==> src/rtl/line_option_packer.sv <==
// Producer end of the solver line FIFO: collects every candidate option of one row/column
// and writes them as a single 1024-bit word {line_index, option_count, options, zero pad}.
module line_option_packer #(
  parameter int SIZE      = 11,
  parameter int NUM_LINES = 2 * SIZE,
  parameter int IDX_W     = $clog2(2 * SIZE),
  parameter int CNT_W     = 7,
  parameter int MAX_OPT   = (1024 - IDX_W - CNT_W) / SIZE
) (
  input  logic              clk,
  input  logic              rst,
  input  logic              line_start,
  input  logic [IDX_W-1:0]  line_index,
  input  logic              opt_valid,
  output logic              opt_ready,
  input  logic [SIZE-1:0]   opt_data,
  input  logic              opt_last,
  input  logic              fifo_full,
  output logic              write_to_fifo,
  output logic [1023:0]     din,
  output logic              busy,
  output logic              overflow,
  output logic [IDX_W:0]    lines_written,
  output logic              all_done
);

  localparam int WORD_W  = 1024;
  localparam int PAY_W   = MAX_OPT * SIZE;
  localparam int PAY_MSB = WORD_W - IDX_W - CNT_W - 1;
  localparam logic [IDX_W:0] LINES_TARGET = (IDX_W + 1)'(NUM_LINES);
  localparam logic [CNT_W-1:0] SLOT_LIMIT = CNT_W'(MAX_OPT);

  typedef enum logic [1:0] {
    S_IDLE,
    S_COLLECT,
    S_WRITE
  } state_t;

  state_t             r_state;
  state_t             w_next_state;
  logic               w_opt_ready;
  logic               w_accept;
  logic               w_do_write;
  logic               w_slot_free;
  logic               w_open_line;
  logic [IDX_W:0]     w_lines_inc;
  logic [WORD_W-1:0]  w_word;

  logic [IDX_W-1:0]   r_index;
  logic [CNT_W-1:0]   r_cnt;
  logic [PAY_W-1:0]   r_payload;
  logic               r_write;
  logic [WORD_W-1:0]  r_din;
  logic               r_overflow;
  logic [IDX_W:0]     r_lines;
  logic               r_all_done;

  always_ff @(posedge clk) begin
    if (rst) r_state <= S_IDLE;
    else     r_state <= w_next_state;
  end

  // NOTE: every signal driven here gets a default first so no path leaves it unassigned (no latch).
  always_comb begin
    w_next_state = r_state;
    w_opt_ready  = 1'b0;
    w_accept     = 1'b0;
    w_do_write   = 1'b0;
    case (r_state)
      S_IDLE: begin
        if (line_start) w_next_state = S_COLLECT;
      end
      S_COLLECT: begin
        w_opt_ready = 1'b1;
        w_accept    = opt_valid;
        if (opt_valid && opt_last) w_next_state = S_WRITE;
      end
      S_WRITE: begin
        if (!fifo_full) begin
          w_do_write   = 1'b1;
          w_next_state = S_IDLE;
        end
      end
      default: w_next_state = S_IDLE;
    endcase
  end

  assign w_slot_free = (r_cnt < SLOT_LIMIT);
  assign w_open_line = (r_state == S_IDLE) && line_start;
  assign w_lines_inc = r_lines + 1'b1;

  always_comb begin
    w_word = '0;
    w_word[WORD_W-1 -: IDX_W]       = r_index;
    w_word[WORD_W-1-IDX_W -: CNT_W] = r_cnt;
    w_word[PAY_MSB -: PAY_W]        = r_payload;
  end

  // NOTE: the payload is deliberately not reset; it is cleared when a line opens and is
  // only copied to din at the end of that line, so its post-reset contents are never seen.
  always_ff @(posedge clk) begin
    if (w_open_line) begin
      r_payload <= '0;
    end else if (w_accept && w_slot_free) begin
      for (int k = 0; k < MAX_OPT; k++) begin
        if (r_cnt == CNT_W'(k)) r_payload[PAY_W-1-k*SIZE -: SIZE] <= opt_data;
      end
    end
  end

  // NOTE: all state is updated with non-blocking assignments so every register sees pre-edge values.
  always_ff @(posedge clk) begin
    if (rst) begin
      r_index    <= '0;
      r_cnt      <= '0;
      r_write    <= 1'b0;
      r_din      <= '0;
      r_overflow <= 1'b0;
      r_lines    <= '0;
      r_all_done <= 1'b0;
    end else begin
      r_write <= w_do_write;
      if (w_open_line) begin
        r_index <= line_index;
        r_cnt   <= '0;
      end
      if (w_accept) begin
        if (w_slot_free) r_cnt      <= r_cnt + 1'b1;
        else             r_overflow <= 1'b1;
      end
      // The count saturates so a long run of extra lines cannot wrap it back under the target.
      if (w_do_write) begin
        r_din <= w_word;
        if (r_lines != '1) begin
          r_lines <= w_lines_inc;
          if (w_lines_inc == LINES_TARGET) r_all_done <= 1'b1;
        end
      end
    end
  end

  assign opt_ready     = w_opt_ready;
  assign write_to_fifo = r_write;
  assign din           = r_din;
  assign busy          = (r_state != S_IDLE);
  assign overflow      = r_overflow;
  assign lines_written = r_lines;
  assign all_done      = r_all_done;

endmodule

==> config.mk <==
export PLATFORM = ihp-sg13g2
export DESIGN_NAME = line_option_packer
export DESIGN_NICKNAME = d
export VERILOG_FILES = /design/src/rtl/line_option_packer.sv
export SDC_FILE = /design/constraint.sdc
export NUM_CORES = 2
export LEC_CHECK = 0
export ABC_CLOCK_PERIOD_IN_PS = 1200
export BUFFER_PORTS_ARGS = -buffer_cell sg13g2_buf_2
export CELL_PAD_IN_SITES_DETAIL_PLACEMENT = 0
export CELL_PAD_IN_SITES_GLOBAL_PLACEMENT = 2
export CORE_MARGIN = 35
export CORE_UTILIZATION = 36
export DETAILED_ROUTE_END_ITERATION = 6
export PLACE_DENSITY = 0.81
export REMOVE_ABC_BUFFERS = 1
export SYNTH_ARGS = -nofsm -noshare
export SYNTH_HDL_FRONTEND = slang
export SYNTH_SLANG_ARGS = --single-unit
==> constraint.sdc <==
create_clock -name clk -period 1.2 [get_ports clk]
set_input_delay 0.06 -clock clk [delete_from_list [all_inputs] [get_ports clk]]
set_output_delay 0.06 -clock clk [all_outputs]
set_load 0.01 [all_outputs]
==> key figures <==
Drt
  • Post-route DRC: 0
  • TritonRoute pass-1 iters: 5
  • Final ANT Viol Nets: 0
  • Vias/cell: 5.75
  • Routed wire per std cell: 36.9 um
  • Number of DRC violations after detailed-routing iteration 0: 4675
  • Via count: 80528
  • Routed WL: 517 mm

Timing
  • Fin crit period: 1.48 ns
  • RSZ-0062 raised after global routing: yes
  • Final setup TNS: -193.11 ns
  • Final Setup Violations: 1906
  • Peak Freq: 677 MHz
  • Slew headroom: 87.9%
  • Final hold violations: 0
  • Final worst setup slack: -0.276 ns
  • Slew @ Worst Pin: 0.302 ns
  • Pins over their fanout limit: 2
  • Max-slew violations: 0
  • Clock Skew: 0.0235 ns
  • Tcrit/Tclk final: 123%

Floorplan
  • Site Rows: 181
  • Core ar.: 0.471 mm2
  • Die span in x: 758 um
  • I/O pins: 1057
  • Well Taps: 0
  • Die area: 0.574 mm2
  • Initial Utilization: 36.2%
  • Die H: 758 um

Run
  • Max-cap viol count: 0

Logic synthesis
  • Synth cell types: 35
  • Syn Area/Cell: 18.0 um2
  • Post-synthesis cell count: 9450
  • Register area share after synthesis: 59.2%
  • Yosys top cell area share: 59.2%
  • #FFs+latches synth: 2059
  • Largest area contributor in the netlist: dfrbpq_1
  • Ys Warns: 1
  • Synth top area cells: dfrbpq_1 59%, a21oi_1 10%, nand2_1 10%
  • Synthesized area: 0.170 mm2

Placement
  • Final HPWL DP: 425 mm
  • Gpl congestion: 0.554
  • IO buf count: 1056

Worst setup path
  • Reg-to-Reg End: r_payload[129]$_SDFFE_PP0P_
  • CP max FO: 7
  • Critical Path Sink Type: flip-flop
  • Path depth of the worst reg2reg path: 10
  • Reg-to-Reg Start: r_state[1]$_SDFFE_PP0P_
  • Crit path required time: 1.54 ns
  • Crit path capture: r_payload[129]$_SDFFE_PP0P_
  • Crit path launch: r_state[1]$_SDFFE_PP0P_
  • Arr. time, crit path: 1.82 ns
  • CP Class: flip-flop to flip-flop
  • R2R setup slack: -0.28 ns
  • CP Launch Type: flip-flop

Power
  • Clock power frac: 39.5%
  • Combinational power share: 3.1%
  • Switching share of power: 15.6%
  • Pint: 0.137 W
  • Sequential group share of total power: 57.4%
  • Switching power: 0.0253 W
  • Power density over the cells: 716 mW/mm2
  • Worst IR Drop VDD: 0.0405 V
  • Total power: 0.162 W
  • Leakage: 16800 nW

Clock network
  • CTS HTree Levels: 6
  • Inserted Clock Buffers: 339
  • Clock latency on the worst-skew pair: 0.48 ns
  • Clock sinks: 2059
  • Deepest clock path buffer count: 4
  • Root Buffer: buf_16
  • Clk slew on worst S/H paths: 0.03 ns
  • CTS tree: built

Global route
  • GRT Total Usage: 11.1%
  • Vias in the first global route: 82343
  • Initial antenna violation count: 10
  • Grt ovf: 0
  • First-pass GRT wire length: 720 mm
  • Largest net degree at the start of global routing: 17

Final layout
  • Area grow syn2layout: 32.9%
  • Fraction of layout cells with a size suffix above 1: 20.2%
  • Final nets: 14014

Hold path
  • Hold-critical path depth: 7
  • Min-Delay Path Class: input pin to flip-flop

Run status
  • Violated checks: max-fanout violations, negative setup slack
  • Status: finished, violations left
[flip-flops by register name, indices dropped and copies added (netlist names)]
signal         count
all_done           1
din             1024
lines_written      6
overflow           1
r_cnt              7
r_index            5
r_payload       1012
r_state            2
write_to_fifo      1
[logic make-up (layout without fill, tap and decap cells)]
family | after synthesis | count (layout) | share of synthesized area, %
AO/OA/AOI/OAI | 2819 | 2819 | 15.1
XOR/XNOR | 1 | 1 | 0.00852
buffers and inverters | 1099 | 3588 | 9.43
flip-flops | 2059 | 2059 | 59.2
multiplexers | 20 | 20 | 0.213
other | 1 | 2062 | 0.00426
AND/OR/NAND/NOR | 3451 | 3451 | 16.1
[worst min path at each step]
stage / from / to / slack (ns)
floorplan: rst / all_done$_SDFFE_PP0P_ / 0.11
CTS: opt_valid / r_payload[871]$_SDFFE_PP0P_ / 0.002
global route: opt_data[10] / r_payload[912]$_SDFFE_PP0P_ / 0.02
detailed placement: line_index[1] / r_index[1]$_SDFFE_PP0P_ / 0.24
global placement: line_index[1] / r_index[1]$_SDFFE_PP0P_ / 0.24
finish: opt_valid / r_payload[419]$_SDFFE_PP0P_ / 0.21
[final cells by class]
cell class	instances	area, um2
antenna	3	16.3
fill	27155	244000
timing repair buffer	3232	41300
multi-input combinational	6291	53500
tie	2059	14900
inverter	10	74.4
sequential	2059	101000
clock buffer	346	15700
[routing by layer]
layer	GRT usage [%]	share of wire [%]	wire, um	up-vias
Metal4	0.214	2.9	15100	17
Metal2	26.5	52	267000	37947
Metal1	-	-	-	40742
Metal3	18.3	45	234000	1822
Metal5	0	0.028	145	-
[Yosys cell counts, drive strengths merged]
master	instances
dfrbpq	2059
nand3b	5
nor2b	10
nor4	17
nor3	13
tiehi	1
and2	39
nand4	12
nor2	29
inv	10
a21oi	1929
o21ai	889
nand3	892
a21o	1
buf	1089
nand2	2406
mux2	20
and4	4
nand2b	14
xnor2	1
or4	6
or2	4
[power by group through the flow]
| stage | Sequential (W) | Combinational (W) | Clock (W) |
|---|---|---|---|
| 2_1_floorplan | 0.0938 | 0.00121 | 0 |
| 3_3_place_gp | 0.0938 | 0.00456 | 0 |
| 3_5_place_dp | 0.0938 | 0.00459 | 0 |
| 4_1_cts | 0.0931 | 0.00479 | 0.0642 |
| 5_1_grt | 0.0930 | 0.00545 | 0.0668 |
| 6_report | 0.0931 | 0.00501 | 0.0640 |
[critical path: stages, from the launching register on]
cell and delay (ns):
dfrbpq_2 0.20, buf_8 0.08, nand3b_1 0.11, buf_4 0.12
or4_1 0.22, buf_8 0.13, buf_8 0.09, buf_16 0.07
nor2_2 0.13, buf_8 0.13, o21ai_1 0.06
[placed cells by master (no fill, tap or decap), types with 5 or more instances in the layout]
cell type      Yosys  final
nor2_2            17     22
or4_1              6      6
buf_16            15    459
nand3b_1           5      5
mux2_1            20     20
nand3_1          892    892
a21oi_1         1916   1911
nor3_1             6      6
o21ai_1          889    889
and2_1            39     35
buf_8            336    525
inv_1              8      7
nor2_1            12      7
dfrbpq_2           0      6
buf_4            225    283
dlygate4sd3_1      0     27
buf_2            225   1447
tiehi              1   2059
nand2_2           22     33
buf_1            288    837
nand2_1         2384   2373
nor4_2            13     13
nand2b_1          11     10
nor3_2             7      7
dfrbpq_1        2059   2053
nand4_1           12     12
nor2b_2            4      7
a21oi_2           13     18
[through the flow]
| step | utilization (%) | setup slack (ns) | instance area [um2] | hold WS, ns | cells |
|---|---|---|---|---|---|
| 4_1_cts | 47.8 | -0.270 | 225000 | 0.00204 | 13966 |
| 5_1_grt | 48.1 | -0.398 | 226000 | 0.0181 | 13998 |
| 3_3_place_gp | 43.8 | -0.355 | 206000 | 0.237 | 13532 |
| 6_report | 48.1 | -0.276 | 226000 | 0.214 | 14000 |
| 2_1_floorplan | - | -19.91 | 169000 | 0.113 | 10419 |
| 3_5_place_dp | 43.8 | -0.435 | 206000 | 0.244 | 13549 |
[timing repair]
item	4_1_cts	5_1_grt
gates resized for setup	204	138
endpoints found under the setup margin	2049	2058
hold buffers	27	0
pin swaps	152	100
setup buffers	46	34
hold endpoints to repair	536	0
(Power assumes the default switching activity.)
